<file path="config.mk">
export PLATFORM = asap7
export DESIGN_NAME = ddr_nch_apb_mux
export DESIGN_NICKNAME = d
export VERILOG_FILES = /design/src/rtl/ddr_nch_apb_mux.sv
export SDC_FILE = /design/constraint.sdc
export NUM_CORES = 1
export LEC_CHECK = 0
export BUFFER_PORTS_ARGS = -buffer_cell BUFx2_ASAP7_75t_R
export CORE_MARGIN = 1
export CORE_UTILIZATION = 40
export CORNER = WC
export CTS_CLUSTER_DIAMETER = 50
export DETAILED_ROUTE_END_ITERATION = 7
export GPL_TIMING_DRIVEN = 0
export PLACE_DENSITY = 0.66
export SYNTH_ARGS = -nofsm -noshare
export SYNTH_HDL_FRONTEND = slang
export SYNTH_SLANG_ARGS = --single-unit
</file>
<file path="constraint.sdc">
# times in ps, capacitances in fF
create_clock -name apb_clk -period 680 [get_ports apb_clk]
set_clock_uncertainty 20 [all_clocks]
set_input_delay 136 -clock apb_clk [delete_from_list [all_inputs] [get_ports apb_clk]]
set_output_delay 136 -clock apb_clk [all_outputs]
set_load 2 [all_outputs]
</file>
<file path="src/rtl/ddr_nch_apb_mux.sv">
// ddr_nch_apb_mux
//   Bridges one upstream APB3 slave port onto NUM_CH downstream DDR-channel
//   APB ports. addr[10:8] picks the channel and addr[7:0] is the register
//   offset. An out-of-range channel gets an immediate error response. A stuck
//   channel is cut off after TIMEOUT_CYC access cycles with an error response.
//   The block also synchronizes the per-channel init-done flags.
//
// Optional feature (macro DDR_APB_BCAST_EN):
//   When defined, a write to select 3'b111 is broadcast to every channel.
//   When undefined, 3'b111 is an ordinary out-of-range select.
//
// Ports
//   apb_clk, apb_rst_n         clock, async active-low reset
//   apb_sel/enable/write       upstream APB3 controls
//   apb_addr[10:0], apb_wdata  upstream address / write data
//   apb_rdata/ready/slverr     upstream response (ready is a 1-cycle pulse)
//   ch_apb_sel/enable[N]       per-channel select / enable
//   ch_apb_write/addr/wdata    shared registered downstream controls
//   ch_apb_rdata[N][16]        per-channel read data
//   ch_apb_ready[N]            per-channel ready
//   ch_init_done[N]            async per-channel init-done flags
//   init_done_vec, all_init_done  synchronized flags and their registered AND

// Two-flop synchronizer for one asynchronous status bit.
module ddr_nch_sync2 (
  input  logic clk,
  input  logic rst_n,
  input  logic d_i,
  output logic q_o
);
  logic meta_q, sync_q;

  always_ff @(posedge clk or negedge rst_n) begin
    if (!rst_n) begin
      meta_q <= 1'b0;
      sync_q <= 1'b0;
    end else begin
      meta_q <= d_i;
      sync_q <= meta_q;
    end
  end

  assign q_o = sync_q;
endmodule

module ddr_nch_apb_mux #(
  parameter int NUM_CH      = 3,
  parameter int TIMEOUT_CYC = 255
) (
  input  logic                   apb_clk,
  input  logic                   apb_rst_n,
  input  logic                   apb_sel,
  input  logic                   apb_enable,
  input  logic                   apb_write,
  input  logic [10:0]            apb_addr,
  input  logic [15:0]            apb_wdata,
  output logic [15:0]            apb_rdata,
  output logic                   apb_ready,
  output logic                   apb_slverr,
  output logic [NUM_CH-1:0]      ch_apb_sel,
  output logic [NUM_CH-1:0]      ch_apb_enable,
  output logic                   ch_apb_write,
  output logic [7:0]             ch_apb_addr,
  output logic [15:0]            ch_apb_wdata,
  input  logic [NUM_CH-1:0][15:0] ch_apb_rdata,
  input  logic [NUM_CH-1:0]      ch_apb_ready,
  input  logic [NUM_CH-1:0]      ch_init_done,
  output logic [NUM_CH-1:0]      init_done_vec,
  output logic                   all_init_done
);

  typedef enum logic [1:0] {S_IDLE, S_SETUP, S_ACCESS, S_RESP} state_e;

  localparam logic [3:0] NCH     = 4'(NUM_CH);
  localparam logic [9:0] TO_LAST = 10'(TIMEOUT_CYC - 1);
  localparam logic [15:0] ERR_DATA = 16'hDEAD;

  state_e            state_q, state_d;
  logic              write_q, write_d;
  logic [7:0]        addr_q, addr_d;
  logic [15:0]       wdata_q, wdata_d;
  // Channels still owing a response; one-hot for unicast, all ones for broadcast.
  logic [NUM_CH-1:0] pend_q, pend_d;
  logic [9:0]        cnt_q, cnt_d;
  logic [15:0]       rdata_q, rdata_d;
  logic              slverr_q, slverr_d;
  logic              all_q;

  logic [NUM_CH-1:0] onehot, left;
  logic [15:0]       rd_sel;
  logic              hit, bcast;

  assign hit = {1'b0, apb_addr[10:8]} < NCH;

`ifdef DDR_APB_BCAST_EN
  assign bcast = (apb_addr[10:8] == 3'b111) && apb_write;
`else
  assign bcast = 1'b0;
`endif

  // Channels that have not yet answered this cycle; ready from channels
  // outside the pending set never counts.
  assign left = pend_q & ~ch_apb_ready;

  always_comb begin
    onehot = '0;
    rd_sel = '0;
    for (int i = 0; i < NUM_CH; i++) begin
      onehot[i] = (apb_addr[10:8] == 3'(i));
      if (pend_q[i]) rd_sel = rd_sel | ch_apb_rdata[i];
    end
  end

  always_comb begin
    state_d  = state_q;
    write_d  = write_q;
    addr_d   = addr_q;
    wdata_d  = wdata_q;
    pend_d   = pend_q;
    cnt_d    = cnt_q;
    rdata_d  = rdata_q;
    slverr_d = slverr_q;
    unique case (state_q)
      S_IDLE: begin
        if (apb_sel && !apb_enable) begin
          write_d  = apb_write;
          addr_d   = apb_addr[7:0];
          wdata_d  = apb_wdata;
          cnt_d    = '0;
          rdata_d  = '0;
          slverr_d = 1'b0;
          if (bcast) begin
            pend_d  = '1;
            state_d = S_SETUP;
          end else if (hit) begin
            pend_d  = onehot;
            state_d = S_SETUP;
          end else begin
            pend_d   = '0;
            rdata_d  = ERR_DATA;
            slverr_d = 1'b1;
            state_d  = S_RESP;
          end
        end
      end
      S_SETUP: state_d = S_ACCESS;
      S_ACCESS: begin
        cnt_d  = cnt_q + 10'd1;
        pend_d = left;
        if (left == '0) begin
          state_d = S_RESP;
          if (!write_q) rdata_d = rd_sel;
        end else if (cnt_q == TO_LAST) begin
          state_d  = S_RESP;
          pend_d   = '0;
          rdata_d  = ERR_DATA;
          slverr_d = 1'b1;
        end
      end
      S_RESP:  state_d = S_IDLE;
      default: state_d = S_IDLE;
    endcase
  end

  always_ff @(posedge apb_clk or negedge apb_rst_n) begin
    if (!apb_rst_n) begin
      state_q  <= S_IDLE;
      write_q  <= 1'b0;
      addr_q   <= '0;
      wdata_q  <= '0;
      pend_q   <= '0;
      cnt_q    <= '0;
      rdata_q  <= '0;
      slverr_q <= 1'b0;
      all_q    <= 1'b0;
    end else begin
      state_q  <= state_d;
      write_q  <= write_d;
      addr_q   <= addr_d;
      wdata_q  <= wdata_d;
      pend_q   <= pend_d;
      cnt_q    <= cnt_d;
      rdata_q  <= rdata_d;
      slverr_q <= slverr_d;
      all_q    <= &init_done_vec;
    end
  end

  ddr_nch_sync2 u_sync [NUM_CH-1:0] (
    .clk   (apb_clk),
    .rst_n (apb_rst_n),
    .d_i   (ch_init_done),
    .q_o   (init_done_vec)
  );

  assign ch_apb_sel    = (state_q == S_SETUP || state_q == S_ACCESS) ? pend_q : '0;
  assign ch_apb_enable = (state_q == S_ACCESS) ? pend_q : '0;
  assign ch_apb_write  = write_q;
  assign ch_apb_addr   = addr_q;
  assign ch_apb_wdata  = wdata_q;
  assign apb_ready     = (state_q == S_RESP);
  assign apb_rdata     = rdata_q;
  assign apb_slverr    = slverr_q;
  assign all_init_done = all_q;

endmodule

</file>
==> results.toml, run 1 <==
[status]
status = "finished, final reports clean"

[place]
dpl.hpwl_um = 893
placed_cells = 615
finalWeightedCongestion = 0.551
port_buffers = 138
place_ws_ps = 187

[synth]
synth_area_leaders = "DFFASRHQNx1 (50%), AO21x1 (8.5%), NOR2x1 (6.7%)"
syn_inst = 332
ys.flop_type = "DFFASRHQNx1"
avgSynthCellArea_um2 = 0.145
synth_seq_cells = 64
ys_seq_area_share_pct = 50.4
yosysTopAreaCell = "DFFASRHQNx1"
synth_most_common_cell = "INVx1"
synth_cell_types = 32
synthArstFlopShare_pct = 100
synth_top_area_share_pct = 50.4
synth_common_cells = "INVx1 (65), DFFASRHQNx1 (64), AO21x1 (47), NOR2x1 (37), BUFx2 (23)"
synth.yosys.warnings = 1
syn_area_um2 = 48.1

[route]
vias = 3928
dr.pass1.iters = 4
wl_per_cell_um = 1.77
drtIter0Drc = 134
routed_wirelength_mm = 1.11
final_antenna_net_count = 0
drc = 0
via_per_inst = 6.23

[power]
clock_power_share_pct = 13.2
power.density_nw_per_um2 = 7200
seqPwrFrac_pct = 33.0
power_switching_mw = 0.180
ir_worst_vdd_uv = 3080
p_comb_share_pct = 53.9
p_leak_nw = 616
p_int_mw = 0.292
p_sw_share_pct = 38.1

[global_routing]
grt_pass1_vias = 3792
gr-usage-all-layers_pct = 8.15
grt_overflow = 0
grt_pass1_wl_mm = 1.76
grt_max_degree = 27

[cells_and_area]
syn_to_final_growth_pct = 36.4
fin_cells = 631
fill_cells = 660
layout.nets = 632
insertedDiodeCount = 0
drive_above_1_share_pct = 41.7

[min_path]
hold_class = "input pin to async pin"

[floorplan]
io_pins = 139
start_util_pct = 40.9
die_area_um2 = 168
core_um2 = 118
die_x_um = 13.0
rows = 40
die_h_um = 13.0

[sta]
maxSlewViolCount = 0
fmax_mhz = 1720
rsz0062_at_grt = "false"
finalCritPeriodShare_pct = 85.7
setup_viol = 0
hold_viol = 0
fin_ws_ps = 97.1
finalSetupTns_ps = 0
slew_headroom_pct = 68.4
fin_crit_ps = 583
worstMarginPinSlew_ps = 101

[cts]
cts.sinks = 64
cts.hold.buffers_added = 0
clock_path_buffers = 2
cts_tree = "done"
ctsResizeCount = 0
clkTransAtPathRegs_ps = 33
cts_max_level = 3
cts_root_buf = "BUFx4"
cts_setup_buffers = 0
worstSkewPairLatency_ps = 89
cts_buffers = 9

[worst_setup_path]
crit_arrival_ps = 427
r2r-start = "cnt_q[5]"
crit_type = "flip-flop to output pin"
cp.required_ps = 524
r2r_end = "apb_rdata[12]"
regToRegSetupSlack_ps = 219
r2r_cells = 6
startpoint_type = "flip-flop"
critical_path_peak_fanout = 10
setup.worst_path.end_class = "output pin"

[job]
cap_violations = 0
[area by class of cell]
cell class,instances,area [um2],share of cell area (%)
Tie cell,64,2.80,4.27
Inverter,66,2.95,4.49
Sequential cell,64,24.3,37.0
Buffer,28,2.17,3.31
Timing Repair Buffer,140,10.7,16.3
Clock buffer,12,1.37,2.09
Tap cell,80,2.33,3.55
Clock inverter,4,0.321,0.489
Multi-Input combinational cell,173,18.7,28.5
[state kept, by name, summed over array words and instances (netlist names)]
register       cells
ch_apb_write       1
ch_apb_addr        8
apb_rdata         16
u_sync.q_o         3
ch_apb_wdata      16
apb_slverr         1
u_sync.meta_q      3
state_q            2
pend_q             3
all_init_done      1
cnt_q             10
[per-stage QoR]
step                      utilization (%)  hold slack [ps]  cell area (um2)  power [mW]
final                                55.7             22.7             65.6       0.472
after global routing                 55.7             15.4             65.6       0.494
after CTS                            55.7             21.4             65.6       0.475
after detailed placement             54.3             49.1             63.9       0.413
after global placement               53.7             48.5             63.3       0.410
after floorplan                         -             47.2             50.9       0.348
[routing by layer]
metal / vias to the layer above / GRT usage (%) / wire length (um)
M7: - / 0 / 0
M6: 0 / 0 / 0
M5: 0 / 2.97 / 61
M4: 80 / 3.78 / 148
M3: 276 / 14.5 / 490
M2: 2088 / 19.3 / 412
M1: 1484 / - / -
[power by group through the flow]
stage,registers [mW],logic (mW),clock network [mW]
after floorplan,0.155,0.193,0
after global placement,0.157,0.253,0
after detailed placement,0.158,0.256,0
after CTS,0.156,0.256,0.0633
after global routing,0.158,0.269,0.0667
final,0.156,0.254,0.0622
[worst max-delay path: stages, from the launching register on]
cell,delay (ps)
DFFASRHQNx1,120
INVx1,69
BUFx2,68
AND3x1,45
BUFx2,34
[worst max-delay path by stage]
stage,cells past startpoint,endpoint,slack (ps),from
final,4,ch_apb_enable[2],97,pend_q[2]
after global routing,4,ch_apb_enable[2],76,pend_q[2]
after CTS,4,ch_apb_enable[2],98,pend_q[2]
after detailed placement,7,apb_rdata[9],187,ch_apb_ready[2]
after global placement,7,apb_rdata[12],192,ch_apb_ready[2]
after floorplan,6,apb_rdata[10],243,ch_apb_ready[0]
[placed cells by master (no fill, tap or decap), types with 2 or more instances in the layout]
cell type / synthesis / routed
AND2x2: 2 / 2
OR3x1: 5 / 5
NAND3x1: 2 / 2
NOR3x1: 3 / 3
NAND2x1: 4 / 4
XNOR2x2: 2 / 2
AOI21x1: 3 / 3
OA21x2: 8 / 8
BUFx16f: 0 / 2
OA211x2: 3 / 3
AO32x1: 6 / 6
BUFx2: 23 / 161
TIEHIx1: 1 / 64
BUFx4: 0 / 9
AND4x1: 3 / 3
BUFx3: 4 / 5
AO22x2: 10 / 10
OR2x2: 2 / 2
INVx1: 65 / 65
AND3x1: 5 / 5
INVx5: 1 / 2
OR5x1: 2 / 2
AO222x2: 16 / 16
NOR2x1: 37 / 37
AO22x1: 2 / 2
INVx3: 0 / 3
AO21x1: 47 / 47
DFFASRHQNx1: 64 / 64
OR4x1: 3 / 3
OAI21x1: 4 / 4
[cells by family after synthesis]
logic type | after synthesis | synth area share, %
compound gates | 102 | 24.5
buf+inv | 94 | 10.6
simple gates | 69 | 13.7
flops | 64 | 50.4
xor+xnor | 2 | 0.666
other cells | 1 | 0.0909
Power figures use the tool's default switching activity.
==> run 2: changes to the inputs <==
--- a/config.mk
+++ b/config.mk
@@ -5,6 +5,7 @@
 export SDC_FILE = /design/constraint.sdc
 export NUM_CORES = 1
 export LEC_CHECK = 0
+export ABC_AREA = 1
 export BUFFER_PORTS_ARGS = -buffer_cell BUFx2_ASAP7_75t_R
 export CORE_MARGIN = 1
 export CORE_UTILIZATION = 40
@@ -12,6 +13,7 @@
 export CTS_CLUSTER_DIAMETER = 50
 export DETAILED_ROUTE_END_ITERATION = 7
 export GPL_TIMING_DRIVEN = 0
+export HOLD_SLACK_MARGIN = 10.0
 export PLACE_DENSITY = 0.66
 export SYNTH_ARGS = -nofsm -noshare
 export SYNTH_HDL_FRONTEND = slang
==> results.toml, run 2 <==
[route]
via_per_inst = 5.97
dr.pass1.iters = 2
vias = 4044
routed_wirelength_mm = 1.17
drc = 0
drtIter0Drc = 64
final_antenna_net_count = 0
wl_per_cell_um = 1.73

[sta]
fmax_mhz = 1730
setup_viol = 0
maxSlewViolCount = 0
finalCritPeriodShare_pct = 85.1
hold_viol = 0
worstMarginPinSlew_ps = 154
fin_ws_ps = 102
slew_headroom_pct = 52.0
rsz0062_at_grt = "false"
finalSetupTns_ps = 0
fin_crit_ps = 578

[power]
p_leak_nw = 644
ir_worst_vdd_uv = 1900
power.density_nw_per_um2 = 7710

[floorplan]
rows = 41
start_util_pct = 41.3
die_area_um2 = 179
die_x_um = 13.4
core_um2 = 126
io_pins = 139
die_h_um = 13.4

[place]
dpl.hpwl_um = 939
place_ws_ps = 132
placed_area_um2 = 67.7
placed_cells = 660
port_buffers = 138
finalWeightedCongestion = 0.566

[cells_and_area]
final_cell_mix = "BUFx2 (158), INVx1 (68), DFFASRHQNx1 (64), TIEHIx1 (64)"
final_common_cell = "BUFx2"
layout.nets = 676
utilization_pct = 55.3
insertedDiodeCount = 0
final_area_um2 = 69.5
syn_to_final_growth_pct = 34.0
drive_above_1_share_pct = 33.9
fin_cells = 677

[synth]
synth_top_area_share_pct = 46.8
ys.flop_type = "DFFASRHQNx1"
syn_area_um2 = 51.8
synth.yosys.warnings = 1
synth_area_leaders = "DFFASRHQNx1 (47%), OAI21x1 (11%), AO21x1 (8.4%)"
synthArstFlopShare_pct = 100
synth_most_common_cell = "INVx1"
ys_seq_area_share_pct = 46.8
syn_inst = 375
synth_common_cells = "INVx1 (68), DFFASRHQNx1 (64), AO21x1 (50), OAI21x1 (50), NOR2x1 (45)"
avgSynthCellArea_um2 = 0.138
yosysTopAreaCell = "DFFASRHQNx1"
synth_cell_types = 29
synth_seq_cells = 64

[job]
cap_violations = 0

[cts]
cts_setup_buffers = 0
cts_root_buf = "BUFx4"
clock_path_buffers = 2
cts_max_level = 3
cts_tree = "done"
cts_buffers = 9
cts.sinks = 64
ctsResizeCount = 0
clkTransAtPathRegs_ps = 33
worstSkewPairLatency_ps = 90

[worst_setup_path]
crit_arrival_ps = 422
max_stage_delay_ps = 122
path_cells = "INVx1 -> BUFx2 -> AND2x2 -> BUFx2"
setup.worst_path.end_class = "output pin"
crit_path_frequent_cell = "BUFx2"
startpoint_type = "flip-flop"
critPathTopFamily = "buffers and inverters"
slowest_stage = "DFFASRHQNx1"
cp.required_ps = 524
critical_path_peak_fanout = 10
crit_type = "flip-flop to output pin"
worst-path-buf-inv = 3

[global_routing]
grt_pass1_wl_mm = 1.92
grt_pass1_vias = 4103
gr-usage-all-layers_pct = 8.32
grt_max_degree = 32
grt_overflow = 0

[min_path]
hold_class = "input pin to flip-flop"

[status]
status = "finished, final reports clean"
[run 2: worst paths after layout]
path / cells after the start / start / slack (ps) / endpoint
min in group asynchronous: 2 / apb_rst_n / 36 / apb_rdata[13]
max: 4 / pend_q[1] / 102 / ch_apb_enable[1]
max reg2reg: 7 / pend_q[2] / 154 / apb_rdata[11]
min reg2reg: 1 / u_sync[1].meta_q / 43 / u_sync[1].q_o
max in group asynchronous: 4 / apb_rst_n / 485 / cnt_q[6]
min: 1 / ch_init_done[2] / 23 / u_sync[2].meta_q
[run 2: layout make-up]
cell class	instances	area, um2
Multi-Input combinational cell	218	22.6
Timing Repair Buffer	141	10.8
Sequential cell	64	24.3
Fill cell	692	56.1
Tie cell	64	2.80
Clock buffer	12	1.37
Inverter	71	3.15
Clock inverter	4	0.321
Tap cell	82	2.39
Buffer	21	1.79
[run 2: timing repair]
action / CTS / global route
endpoints found under the setup margin: 0 / 0
hold buffers: 0 / 1
hold endpoints to repair: 0 / 5
[run 2: metrics by stage]
step                      total power, mW  hold slack (ps)
after floorplan                     0.401             47.2
after global placement              0.472             48.8
after detailed placement            0.477             48.8
after CTS                           0.539             11.4
after global routing                0.560             14.4
final                               0.536             22.7
[run 2: cell families (layout without fill, tap and decap cells)]
| kind of cell | after synthesis | count (layout) | share of synthesized area (%) |
|---|---|---|---|
| flops | 64 | 64 | 46.8 |
| buf+inv | 92 | 249 | 9.53 |
| compound gates | 131 | 131 | 27.3 |
| xor+xnor | 1 | 1 | 0.309 |
| simple gates | 86 | 86 | 15.9 |
| other cells | 1 | 64 | 0.0844 |
[run 2: per-layer routing]
metal	GRT usage (%)	up-vias	wire (um)
M1	-	1567	-
M2	18.7	2128	453
M3	15.4	266	525
M4	2.74	83	107
M5	4.40	0	83
M6	0	0	0
M7	0	-	0
[run 2: report_power, final]
group          total [mW]  internal, mW  switching, mW  leakage (nW)
combinational       0.307         0.132          0.174           469
sequential          0.167         0.140         0.0269           147
clock              0.0625        0.0305         0.0320          28.3
==> run 3: changes to the inputs <==
--- a/config.mk
+++ b/config.mk
@@ -14,7 +14,7 @@
 export DETAILED_ROUTE_END_ITERATION = 7
 export GPL_TIMING_DRIVEN = 0
 export HOLD_SLACK_MARGIN = 10.0
-export PLACE_DENSITY = 0.66
+export PLACE_DENSITY = 0.76
 export SYNTH_ARGS = -nofsm -noshare
 export SYNTH_HDL_FRONTEND = slang
 export SYNTH_SLANG_ARGS = --single-unit
==> results.toml, run 3 (same netlist as run 2, synthesis figures left out) <==
[status]
status = "finished, final reports clean"

[worst_setup_path]
startpoint_type = "flip-flop"
cp.required_ps = 524
slowest_stage = "DFFASRHQNx1"
setup.worst_path.end_class = "output pin"
critPathTopFamily = "buffers and inverters"
max_stage_delay_ps = 121
crit_path_frequent_cell = "BUFx2"
r2r_cells = 8
crit_arrival_ps = 426
crit_cells = 4
critical_path_peak_fanout = 10
crit_type = "flip-flop to output pin"
path_cells = "INVx1 -> BUFx2 -> AND2x2 -> BUFx2"
worst-path-buf-inv = 3

[cts]
ctsResizeCount = 0
cts_max_level = 3
clkTransAtPathRegs_ps = 31
cts.hold.buffers_added = 0
cts_tree = "done"
cts_root_buf = "BUFx4"
cts_setup_buffers = 0
worstSkewPairLatency_ps = 88
cts.sinks = 64
clock_path_buffers = 2
cts_buffers = 9

[place]
place_ws_ps = 134
placed_cells = 660
finalWeightedCongestion = 0.571
placed_area_um2 = 67.7
port_buffers = 138
dpl.hpwl_um = 957

[sta]
fin_crit_ps = 582
worstMarginPinSlew_ps = 149
maxSlewViolCount = 0
slew_headroom_pct = 53.6
hold_viol = 0
fmax_mhz = 1720
setup_viol = 0
finalCritPeriodShare_pct = 85.6
rsz0062_at_grt = "false"
finalSetupTns_ps = 0
fin_ws_ps = 97.9

[cells_and_area]
utilization_pct = 55.2
syn_to_final_growth_pct = 33.7
insertedDiodeCount = 0
fin_cells = 676
final_common_cell = "BUFx2"
layout.nets = 675
drive_above_1_share_pct = 33.8
final_area_um2 = 69.3
final_cell_mix = "BUFx2 (159), INVx1 (68), DFFASRHQNx1 (64), TIEHIx1 (64)"

[route]
final_antenna_net_count = 0
wl_m3_um = 561
dr.pass1.iters = 4
via_per_inst = 6.11
drc = 0
vias = 4131
wl_m2_um = 423
wl_per_cell_um = 1.74
routed_wirelength_mm = 1.18
wl_m4_um = 113
drtIter0Drc = 51

[global_routing]
grt_max_degree = 30
gr-usage-all-layers_pct = 8.25
grt_pass1_wl_mm = 1.91
grt_pass1_vias = 4170
grt_overflow = 0

[floorplan]
rows = 41
start_util_pct = 41.3
die_h_um = 13.4
die_area_um2 = 179
die_x_um = 13.4
io_pins = 139
core_um2 = 126

[min_path]
hold_class = "input pin to flip-flop"
hold-path-cell-count = 1

[power]
p_sw_share_pct = 43.2
p_leak_nw = 641
clock_power_share_pct = 11.4
power.density_nw_per_um2 = 7720
power_switching_mw = 0.231
p_comb_share_pct = 57.4
seqPwrFrac_pct = 31.2
p_int_mw = 0.303
ir_worst_vdd_uv = 2050

[job]
cap_violations = 0
## run 3: changes by cell type in the layout (fill, tap and decap cells not counted)
cell	before	now
BUFx12f	1	2
BUFx16f	2	1
BUFx2	158	159
INVx4	2	0
## run 3: power by group through the flow
stage / Sequential (mW) / Combinational, mW / Clock (mW)
2_1_floorplan: 0.165 / 0.236 / 0
3_3_place_gp: 0.168 / 0.303 / 0
3_5_place_dp: 0.169 / 0.309 / 0
4_1_cts: 0.167 / 0.309 / 0.0625
5_1_grt: 0.169 / 0.324 / 0.0657
6_report: 0.167 / 0.307 / 0.0612
## run 3: stage by stage
stage	hold WS [ps]	power (mW)
after floorplan	47.2	0.401
after global placement	47.6	0.471
after detailed placement	49.0	0.477
after CTS	22.1	0.538
after global routing	16.2	0.559
final	25.2	0.535
## run 3: path summary, 6_finish.rpt
check	end	start	slack, ps
max	ch_apb_enable[1]	pend_q[1]	98
min	u_sync[0].meta_q	ch_init_done[0]	25
max reg2reg	apb_rdata[7]	cnt_q[0]	160
min reg2reg	u_sync[2].q_o	u_sync[2].meta_q	45
max in group asynchronous	u_sync[2].meta_q	apb_rst_n	523
min in group asynchronous	apb_rdata[10]	apb_rst_n	27
## run 3: cell type report
type,count,area (um2)
tap,82,2.39
clock inverter,2,0.146
clock buffer,14,1.52
tie,64,2.80
inverter,71,3.15
timing repair buffer,140,10.7
buffer,21,1.79
fill,679,56.2
multi-input combinational,218,22.6
sequential,64,24.3
## run 3: layer usage
layer  global-route usage (%)  part of all wire, %  up-vias
M1                          -                    -     1565
M2                       17.6                   36     2197
M3                       16.3                   48      280
M4                       2.65                  9.6       87
M5                       4.05                  6.7        2
M6                          0                    0        0
M7                          0                    0        -
